===== config.mk =====
export PLATFORM = ihp-sg13g2
export DESIGN_NAME = alarm_controller
export DESIGN_NICKNAME = d
export VERILOG_FILES = /design/src/rtl/alarm_pkg.sv /design/src/rtl/alarm_timer.sv /design/src/rtl/alarm_controller.sv
export SDC_FILE = /design/constraint.sdc
export NUM_CORES = 1
export LEC_CHECK = 0
export ABC_CLOCK_PERIOD_IN_PS = 1500
export CORE_MARGIN = 20
export CORE_UTILIZATION = 30
export CTS_CLUSTER_DIAMETER = 40
export DETAILED_ROUTE_END_ITERATION = 6
export DONT_BUFFER_PORTS = 1
export PLACE_DENSITY_LB_ADDON = 0.12
export SKIP_CTS_REPAIR_TIMING = 1
export SYNTH_ARGS = -nofsm -noshare
export SYNTH_HDL_FRONTEND = slang
export SYNTH_SLANG_ARGS = --single-unit
export TNS_END_PERCENT = 50

===== constraint.sdc =====
create_clock -name Clock -period 1.5 [get_ports Clock]
set_input_delay 0.15 -clock Clock [delete_from_list [all_inputs] [get_ports Clock]]
set_output_delay 0.15 -clock Clock [all_outputs]
set_load 0.01 [all_outputs]

===== src/rtl/alarm_pkg.sv =====
// ============================================================================
// alarm_pkg : shared state encodings, timer width and zone masks for the
//             alarm controller.
// Rev 1.0
// ============================================================================
`default_nettype none

package alarm_pkg;

  typedef enum logic [2:0] {
    ST_DISARMED    = 3'd0,
    ST_EXIT_DELAY  = 3'd1,
    ST_ARMED       = 3'd2,
    ST_ENTRY_DELAY = 3'd3,
    ST_ALARM       = 3'd4
  } state_t;

  localparam int         c_TIMER_W      = 8;
  localparam logic [3:0] c_ZONE_DELAYED = 4'b0001;
  localparam logic [3:0] c_ZONE_INSTANT = 4'b1110;

  // Counter expires at zero, so N cycles in a state needs a load of N-1.
  function automatic logic [c_TIMER_W-1:0] timer_load(input int unsigned cycles);
    logic [31:0] w_m1;
    w_m1 = cycles - 32'd1;
    return w_m1[c_TIMER_W-1:0];
  endfunction

endpackage

`default_nettype wire


===== src/rtl/alarm_timer.sv =====
// ============================================================================
// alarm_timer : 8-bit down-counter, loadable, saturating at zero.
// Rev 1.0
// ============================================================================
`default_nettype none

module alarm_timer
  import alarm_pkg::*;
(
  input  logic                 clk,
  input  logic                 rst_n,
  input  logic                 i_load,
  input  logic [c_TIMER_W-1:0] i_load_val,
  output logic                 o_expired
);

  logic [c_TIMER_W-1:0] r_count;

  always_ff @(posedge clk) begin
    if (!rst_n) begin
      r_count <= '0;
    end else if (i_load) begin
      r_count <= i_load_val;
    end else if (r_count != '0) begin
      r_count <= r_count - 1'b1;
    end
  end

  assign o_expired = (r_count == '0);

endmodule

`default_nettype wire


===== src/rtl/alarm_controller.sv =====
// ============================================================================
// alarm_controller : intruder-alarm FSM with exit/entry delays, siren timeout
//                    and zone latch. Optional door chime via ALARM_CHIME_EN.
// Rev 1.0
// ============================================================================
`default_nettype none

module alarm_controller
  import alarm_pkg::*;
#(
  parameter int unsigned EXIT_DLY  = 16,
  parameter int unsigned ENTRY_DLY = 8,
  parameter int unsigned SIREN_TO  = 64
) (
  input  logic       Clock,
  input  logic       Reset_n,
  input  logic [3:0] Sensor,
  input  logic       Arm_Req,
  input  logic       Disarm_Req,
  output logic       Alarm_State,
  output logic       Armed,
  output logic [2:0] State,
  output logic [3:0] Latched_Zone,
  output logic       Arm_Fault
`ifdef ALARM_CHIME_EN
  ,
  output logic       Chime
`endif
);

  localparam logic [c_TIMER_W-1:0] c_EXIT_LD  = timer_load(EXIT_DLY);
  localparam logic [c_TIMER_W-1:0] c_ENTRY_LD = timer_load(ENTRY_DLY);
  localparam logic [c_TIMER_W-1:0] c_SIREN_LD = timer_load(SIREN_TO);

  state_t               r_state;
  state_t               w_next;
  logic                 w_load;
  logic [c_TIMER_W-1:0] w_load_val;
  logic                 w_expired;
  logic                 w_instant;
  logic                 w_delayed;
  logic [3:0]           r_latched;
  logic                 r_arm_fault;

  assign w_instant = |(Sensor & c_ZONE_INSTANT);
  assign w_delayed = |(Sensor & c_ZONE_DELAYED);

  always_ff @(posedge Clock) begin
    if (!Reset_n) begin
      r_state <= ST_DISARMED;
    end else begin
      r_state <= w_next;
    end
  end

  always_comb begin
    w_next     = r_state;
    w_load_val = '0;
    case (r_state)
      ST_DISARMED:    if (Arm_Req && (Sensor == 4'b0000)) w_next = ST_EXIT_DELAY;
      ST_EXIT_DELAY:  if (w_expired) w_next = ST_ARMED;
      ST_ARMED: begin
        if (w_instant)      w_next = ST_ALARM;
        else if (w_delayed) w_next = ST_ENTRY_DELAY;
      end
      ST_ENTRY_DELAY: if (w_instant || w_expired) w_next = ST_ALARM;
      ST_ALARM:       if (w_expired) w_next = ST_ARMED;
      default:        w_next = ST_DISARMED;
    endcase
    // Disarm beats every other event, including a simultaneous arm request.
    if (Disarm_Req) w_next = ST_DISARMED;

    case (w_next)
      ST_EXIT_DELAY:  w_load_val = c_EXIT_LD;
      ST_ENTRY_DELAY: w_load_val = c_ENTRY_LD;
      ST_ALARM:       w_load_val = c_SIREN_LD;
      default:        w_load_val = '0;
    endcase
  end

  assign w_load = (w_next != r_state);

  alarm_timer u_timer (
    .clk        (Clock),
    .rst_n      (Reset_n),
    .i_load     (w_load),
    .i_load_val (w_load_val),
    .o_expired  (w_expired)
  );

  always_ff @(posedge Clock) begin
    if (!Reset_n) begin
      r_latched   <= '0;
      r_arm_fault <= 1'b0;
    end else begin
      r_arm_fault <= (r_state == ST_DISARMED) && Arm_Req && !Disarm_Req &&
                     (Sensor != 4'b0000);
      if (r_state == ST_DISARMED && w_next == ST_EXIT_DELAY) begin
        r_latched <= '0;
      end else if (r_state == ST_ARMED || r_state == ST_ENTRY_DELAY ||
                   r_state == ST_ALARM) begin
        r_latched <= r_latched | Sensor;
      end
    end
  end

`ifdef ALARM_CHIME_EN
  logic [3:0] r_sensor_q;
  logic       r_chime;

  always_ff @(posedge Clock) begin
    if (!Reset_n) begin
      r_sensor_q <= '0;
      r_chime    <= 1'b0;
    end else begin
      r_sensor_q <= Sensor;
      r_chime    <= (r_state == ST_DISARMED) && |(Sensor & ~r_sensor_q);
    end
  end

  assign Chime = r_chime;
`endif

  assign State        = r_state;
  assign Armed        = (r_state != ST_DISARMED);
  assign Alarm_State  = (r_state == ST_ALARM);
  assign Latched_Zone = r_latched;
  assign Arm_Fault    = r_arm_fault;

endmodule

`default_nettype wire


==> results of run 1 <==
==> sequential cells by signal, summed over array words and instances (netlist names) <==
register / cells
Arm_Fault: 1
u_timer.r_count: 8
State: 3
Latched_Zone: 4
==> cell usage in the layout, fill, tap and decap left out, types with 2 or more instances in the layout <==
cell	n
nor2_1	12
buf_4	5
nor3_1	10
o21ai_1	10
nand2_1	8
and2_1	3
nor4_1	3
nand3b_1	2
nand2b_1	9
buf_1	4
tiehi	16
nand3_1	5
dfrbpq_1	16
nor2b_1	2
a21oi_1	13
inv_1	6
and4_2	2
==> metrics by stage <==
| step | utilization (%) | hold slack, ns |
|---|---|---|
| finish | 34.8 | 0.0516 |
| global route | 34.8 | 0.0384 |
| CTS | 34.8 | 0.0415 |
| detailed placement | 33.5 | 0.245 |
| global placement | 33.5 | 0.241 |
| floorplan | - | 0.232 |
==> cell type report <==
class | count | area (um^2) | area share, %
multi-input combinational | 88 | 838 | 44.8
sequential | 16 | 784 | 41.9
tie | 16 | 116 | 6.20
clock buffer | 5 | 72.6 | 3.88
inverter | 6 | 32.7 | 1.74
timing repair buffer | 4 | 29.0 | 1.55
==> report_power, final <==
| part | switching [uW] | internal (uW) | total, uW |
|---|---|---|---|
| combinational | 166 | 134 | 300 |
| clock | 99.7 | 122 | 222 |
| sequential | 34.0 | 659 | 693 |
| total | 300 | 915 | 1210 |
==> path summary, 6_finish.rpt <==
kind / end / start
min reg2reg: u_timer.r_count[7] / u_timer.r_count[7]
max: u_timer.r_count[3] / u_timer.r_count[0]
min: u_timer.r_count[5] / Reset_n
max reg2reg: u_timer.r_count[3] / u_timer.r_count[0]
==> routing by layer <==
layer	up-vias	wire length [um]	global-route usage, %
Metal1	440	-	-
Metal2	389	1620	8.96
Metal3	16	1510	6.22
Metal4	0	70	0
Metal5	-	0	0
==> worst max-delay path, cell delays in order, from the launching register on <==
cell and delay, ns:
dfrbpq_1 0.22, nor4_2 0.26, and2_1 0.21, nand4_1 0.16
and2_1 0.15, nand3_1 0.05, and3_1 0.12
==> cell families after synthesis <==
kind of cell / after synthesis
xor gates and xnor gates: 1
DFF: 16
and+or+nand+nor: 61
muxes: 1
AOI/OAI and AO/OA: 25
buffers and inverters: 10
other: 1
==> impl_metrics.ini, run 1 <==
[run_status]
status = completed

[setup_path]
cp-start-kind = flip-flop
worstSetupEndpointType = flip-flop
r2r.worst_path.cells = 6
path_max_fanout = 6
worstPathRequired_ns = 1.57
reg2reg_slack_ns = 0.21
worstSetupPathType = flip-flop to flip-flop
arrival_ns = 1.35

[placed_design]
place_area_mm2 = 0.00180
gp_congestion = 0.489
placed_cells = 130
place_ws_ns = 0.230
place.detailed.hpwl_um = 2570
numPortBuffers = 0

[floorplanning]
die-area_mm2 = 0.0133
start_util_pct = 31.5
die_w_um = 115
die_y_um = 115
ios = 18
tapCellCount = 0
num_rows = 19
core_region_area_mm2 = 0.00538

[cells_and_area]
synthToLayoutAreaGrowth_pct = 10.4
final_area_mm2 = 0.00187
diodes = 0
drive_above_1_share_pct = 6.67
nets = 145
num-fill-cells = 371
layout.cells.non_filler = 135

[min_path]
min_path_cells = 1
hold_class = input port to flip-flop

[route]
drt_iter0_drc = 72
vias_per_cell = 6.26
wl_um = 3200
post_drt_wl_per_cell_um = 23.7
firstDrtPassIters = 4
num_vias = 845
drc = 0
ant_nets = 0

[synth]
ys_ff_latch = 16
synthTopCellsByArea = dfrbpq_1 (46%), a21oi_1 (7.0%), nor3_1 (5.3%)
ys_seq_area_share_pct = 46.2
ys_top_cells_by_count = dfrbpq_1 (16), a21oi_1 (13), nor2_1 (12), nor3_1 (10), o21ai_1 (10)
synth-compound-area-share_pct = 13.8
yosysTopAreaCell = dfrbpq_1
yosysMostFrequentCell = dfrbpq_1
synth_warnings = 1
syn_avg_cell_area_um2 = 14.8
syn-cell-area_mm2 = 0.00170
postSynthCellCount = 115
synth.mux.area_fraction_pct = 1.07
synth_flop_cell = dfrbpq_1
synth-xor-area-share_pct = 0.856
synth_comb_area_leader = simple AND/OR/NAND/NOR gates
synth_top_area_share_pct = 46.2
ys_types = 26
synth-simple-area-share_pct = 33.7

[global_routing]
grt_overflow = 0
grt_max_degree = 9
grt_pass1_wl_um = 5300
grt_pass1_vias = 856
grt.total_usage_pct = 3.71
antenna_found_initial = 0

[sta]
drv_fanout = 0
tightest_slew_ns = 0.254
max_freq_mhz = 777
rsz0062_at_grt = no
relSlewSlack_pct = 89.9
setup_viol = 0
timing.final.crit_share_pct = 85.8
period_needed_ns = 1.29
skew_ns = 0.00304
maxSlewViolCount = 0
finalSetupTns_ns = 0
setup_ws_ns = 0.212
hold_violations = 0

[clocking]
cts.clk_slew.worst_paths_ns = 0.04
cts_tree = done
cts_buffers = 5
root_buffer = buf_4
clock_sinks = 16
clock_latency_ns = 0.18
ctsHtreeMaxLevel = 2
cts_buffer_depth = 2

[power_and_ir_drop]
p_total_uw = 1210
ir_drop_uv = 8570
power_density_mw_per_mm2 = 649
p_leak_uw = 0.221

[job]
drv_cap = 0
(Power assumes the default switching activity.)
==> run 2: changes to the inputs <==
- CELL_PAD_IN_SITES_DETAIL_PLACEMENT: not set -> 1
- CELL_PAD_IN_SITES_GLOBAL_PLACEMENT: not set -> 1
- CORE_UTILIZATION: 30 -> 23
- GPL_ROUTABILITY_DRIVEN: not set -> 1
==> run 2 against run 1 <==
Against the previous run:
- cell count is the same
- critical path depth is the same
- non-clock buffer count is the same
- global-route usage shrank 0.17 points
- routed wire length grew 16%
- utilization shrank 8.5 points
- clock skew shrank 0.0011 ns
- largest cell class unchanged
- largest power group unchanged
- highest routed layer unchanged
==> impl_metrics.ini, run 2 (synthesis gave the netlist of run 1 again) <==
[floorplanning]
ios = 18
die_y_um = 126
core_region_area_mm2 = 0.00711
start_util_pct = 23.9
num_rows = 22
die-area_mm2 = 0.0158
tapCellCount = 0
die_w_um = 126

[route]
firstDrtPassIters = 4
num_vias = 816
ant_nets = 0
drt_iter0_drc = 21
wl_um = 3720
drc = 0
vias_per_cell = 6.04
post_drt_wl_per_cell_um = 27.5

[sta]
max_freq_mhz = 761
drv_fanout = 0
hold_violations = 0
period_needed_ns = 1.31
maxSlewViolCount = 0
skew_ns = 0.00190
setup_viol = 0
tightest_slew_ns = 0.267
timing.final.crit_share_pct = 87.6
rsz0062_at_grt = no
relSlewSlack_pct = 89.4
finalSetupTns_ns = 0

[cells_and_area]
final_area_mm2 = 0.00187
top_register = u_timer.r_count
layout.cells.non_filler = 135
nets = 145
final_core_util_pct = 26.4
largest_reg_flops = 8
synthToLayoutAreaGrowth_pct = 10.4
drive_above_1_share_pct = 6.67
diodes = 0
num-fill-cells = 553
final_cell_mix = dfrbpq_1 (16), tiehi (16), a21oi_1 (13)

[min_path]
min_path_cells = 2
hold_class = input port to flip-flop
worstHoldStart = Reset_n

[setup_path]
cpMostUsedCell = and2_1
worstSetupPathType = flip-flop to flip-flop
arrival_ns = 1.38
path_max_fanout = 6
r2r.worst_path.cells = 6
worstPathRequired_ns = 1.57
max_stage_delay_ns = 0.28
crit_chain = nor4_2 -> and2_1 -> nand4_1 -> and2_1 -> nand3_1 -> and3_1
worstSetupEndpointType = flip-flop
slowest_stage = nor4_2
reg2reg_from = u_timer.r_count[0]
cp-start-kind = flip-flop
reg2reg_slack_ns = 0.19
startpoint = u_timer.r_count[0]

[clocking]
cts_tree = done
clock_sinks = 16
cts.clk_slew.worst_paths_ns = 0.04
cts_buffer_depth = 2
root_buffer = buf_4
cts_buffers = 5
ctsHtreeMaxLevel = 2
clock_latency_ns = 0.18

[power_and_ir_drop]
combPwrFrac_pct = 25.0
switching_share_pct = 25.4
ir_drop_uv = 2340
switching_power_uw = 311
p_seq_share_pct = 56.6
p_clk_share_pct = 18.4
p_total_uw = 1230
p_int_uw = 915
p_leak_uw = 0.316
power_density_mw_per_mm2 = 655

[global_routing]
grt_pass1_vias = 909
antenna_found_initial = 0
grt_overflow = 0
grt.total_usage_pct = 3.54
grt_pass1_wl_um = 6010
grt_max_degree = 9

[placed_design]
place_area_mm2 = 0.00180
placed_cells = 130
gp_congestion = 0.491
numPortBuffers = 0
place.detailed.hpwl_um = 3030

[run_status]
status = completed

[job]
drv_cap = 0
## run 2: cell counts in the layout (fill, tap and decap cells not counted)
Identical to the previous run, type by type.
## run 2: final cells by class
cell class / count / area, um^2 / area share, %
flip-flops and latches: 16 / 784 / 41.9
multi-input cells: 88 / 838 / 44.8
inverters: 6 / 32.7 / 1.74
tie cells: 16 / 116 / 6.20
clock buffers: 5 / 72.6 / 3.88
repair buffers: 4 / 29.0 / 1.55
## run 2: worst max-delay path, delay by kind of cell, from the launching register on
kind             cells  cell delay, ns
flip-flops           1            0.22
AND/OR/NAND/NOR      6            0.99
## run 2: power by group through the flow
stage	combinational [uW]	clock [uW]	sequential, uW
after global placement	311	0	702
after CTS	313	233	695
final	306	225	695
after detailed placement	307	0	702
after global routing	354	253	701
after floorplan	240	0	691
## run 2: routing by layer
layer | track usage (%) | routed length [um] | up-vias
Metal4 | 0 | 16 | 0
Metal5 | 0 | 0 | -
Metal3 | 5.81 | 1680 | 6
Metal1 | - | - | 441
Metal2 | 8.68 | 2020 | 369
## run 2: metrics by stage
stage / worst slack, ns / hold slack (ns)
floorplan: 0.377 / 0.232
finish: 0.187 / 0.0480
global placement: 0.225 / 0.237
global route: 0.0489 / 0.0379
detailed placement: 0.201 / 0.244
CTS: 0.175 / 0.0464
## run 2: path summary, 6_finish.rpt
check / endpoint
hold reg to reg: Latched_Zone[3]
setup reg to reg: u_timer.r_count[3]
hold / removal: State[0]
setup / recovery: u_timer.r_count[3]
==> run 3: changes to the inputs <==
- CORE_AREA: not set -> 20 20 83 86
- CORE_MARGIN: 20 -> not set
- CORE_UTILIZATION: 23 -> not set
- DIE_AREA: not set -> 0 0 103 106
==> run 3 against run 2 <==
Against the previous run:
- clock skew grew 0.0030 ns
- global-route usage grew 1.0 points
- sequential cell count is the same
- largest power group unchanged
- worst hold slack lost 0.0025 ns
- clock-buffer cell count unchanged
- cell area down 1.5%
- combinational power about the same
- via count increased by 4.3%
- critical endpoint unchanged
- die area down 31%
==> impl_metrics.ini, run 3 (synthesis gave the netlist of run 1 again) <==
[route]
post_drt_wl_per_cell_um = 24.6
metal4_length_um = 94
drt_iter0_drc = 55
wl_um = 3320
vias_per_cell = 6.30
wl_metal2_um = 1790
firstDrtPassIters = 4
wl_metal3_um = 1440
num_vias = 851
ant_nets = 0
drc = 0

[power_and_ir_drop]
p_seq_share_pct = 59.7
switching_share_pct = 26.0
power_density_mw_per_mm2 = 628
p_clk_share_pct = 13.6
p_int_uw = 856
ir_drop_uv = 3610
combPwrFrac_pct = 26.7
p_leak_uw = 0.111
switching_power_uw = 301

[clocking]
cts_tree = done
cts_buffers = 5
clock_sinks = 16
ctsHtreeMaxLevel = 2
clock_latency_ns = 0.18
cts.clk_slew.worst_paths_ns = 0.05
cts_buffer_depth = 2
root_buffer = buf_2

[sta]
max_freq_mhz = 754
tightest_slew_ns = 0.278
period_needed_ns = 1.33
relSlewSlack_pct = 88.9
setup_ws_ns = 0.174
rsz0062_at_grt = no
drv_fanout = 0
setup_viol = 0
holdWs_ns = 0.0455
skew_ns = 0.00487
finalSetupTns_ns = 0
timing.final.crit_share_pct = 88.4
maxSlewViolCount = 0
hold_violations = 0

[setup_path]
reg2reg_to = u_timer.r_count[3]
worstSetupEndpointType = flip-flop
arrival_ns = 1.40
cp-start-kind = flip-flop
worstPathRequired_ns = 1.57
path_max_fanout = 6
reg2reg_slack_ns = 0.17
startpoint = u_timer.r_count[0]
critPathCapture = u_timer.r_count[3]
worstSetupPathType = flip-flop to flip-flop
r2r.worst_path.cells = 6
reg2reg_from = u_timer.r_count[0]

[cells_and_area]
diodes = 0
num-fill-cells = 275
drive_above_1_share_pct = 6.67
final_cell_mix = dfrbpq_1 (16), tiehi (16), a21oi_1 (13)
top_register = u_timer.r_count
final_area_mm2 = 0.00185
multi_input_area_um2 = 838
nets = 145
synthToLayoutAreaGrowth_pct = 8.77
largest_reg_flops = 8
regArea_um2 = 784

[floorplanning]
die_y_um = 106
die_w_um = 103
start_util_pct = 45.0
core_region_area_mm2 = 0.00377
num_rows = 16
die-area_mm2 = 0.0109
tapCellCount = 0
ios = 18

[global_routing]
grt.total_usage_pct = 4.55
grt_pass1_wl_um = 5270
grt_pass1_vias = 848
grt_max_degree = 9
antenna_found_initial = 0
grt_overflow = 0

[placed_design]
place_area_mm2 = 0.00180
place_ws_ns = 0.210
numPortBuffers = 0
place.detailed.hpwl_um = 2660
gp_congestion = 0.471

[job]
drv_cap = 0

[run_status]
status = completed

[min_path]
hold_class = input port to flip-flop
[run 3: changes by cell type in the layout (fill, tap and decap cells not counted)]
cell | previous run | this run
buf_4 | 5 | 0
buf_2 | 0 | 5
[run 3: worst min path at each step]
stage / slack [ns] / start / to / cells past startpoint
2_1_floorplan: 0.23 / Reset_n / State[0] / 2
3_3_place_gp: 0.24 / Reset_n / State[0] / 2
3_5_place_dp: 0.24 / Reset_n / State[0] / 2
4_1_cts: 0.04 / Reset_n / u_timer.r_count[5] / 1
5_1_grt: 0.03 / Reset_n / u_timer.r_count[3] / 1
6_report: 0.05 / Reset_n / u_timer.r_count[5] / 1
[run 3: metal layers]
metal	vias up	track usage [%]	share of wire, %
Metal1	442	-	-
Metal2	393	11.7	54
Metal3	16	7.18	43
Metal4	0	0	2.8
Metal5	-	0	0
[run 3: through the flow]
step | total power (uW) | std cells | utilization (%)
6_report | 1160 | 135 | 48.9
5_1_grt | 1220 | 135 | 48.9
4_1_cts | 1170 | 135 | 48.9
3_5_place_dp | 1010 | 130 | 47.7
3_3_place_gp | 1000 | 130 | 47.7
2_1_floorplan | 932 | 130 | -
[run 3: final cells by class]
class | count | area share (%)
multi-input cells | 88 | 45.4
tie cells | 16 | 6.29
repair buffers | 4 | 1.57
clock buffers | 5 | 2.46
flip-flops and latches | 16 | 42.5
inverters | 6 | 1.77
[run 3: power by group through the flow]
stage          Clock (uW)  Combinational [uW]  Sequential (uW)
2_1_floorplan           0                 240              691
3_3_place_gp            0                 300              701
3_5_place_dp            0                 309              701
4_1_cts               164                 311              692
5_1_grt               177                 346              695
6_report              157                 309              692
[run 3: critical path, cell delays in order (launching register included)]
cell,delay [ns]
dfrbpq_1,0.22
nor4_2,0.29
and2_1,0.21
nand4_1,0.17
and2_1,0.15
nand3_1,0.05
and3_1,0.12
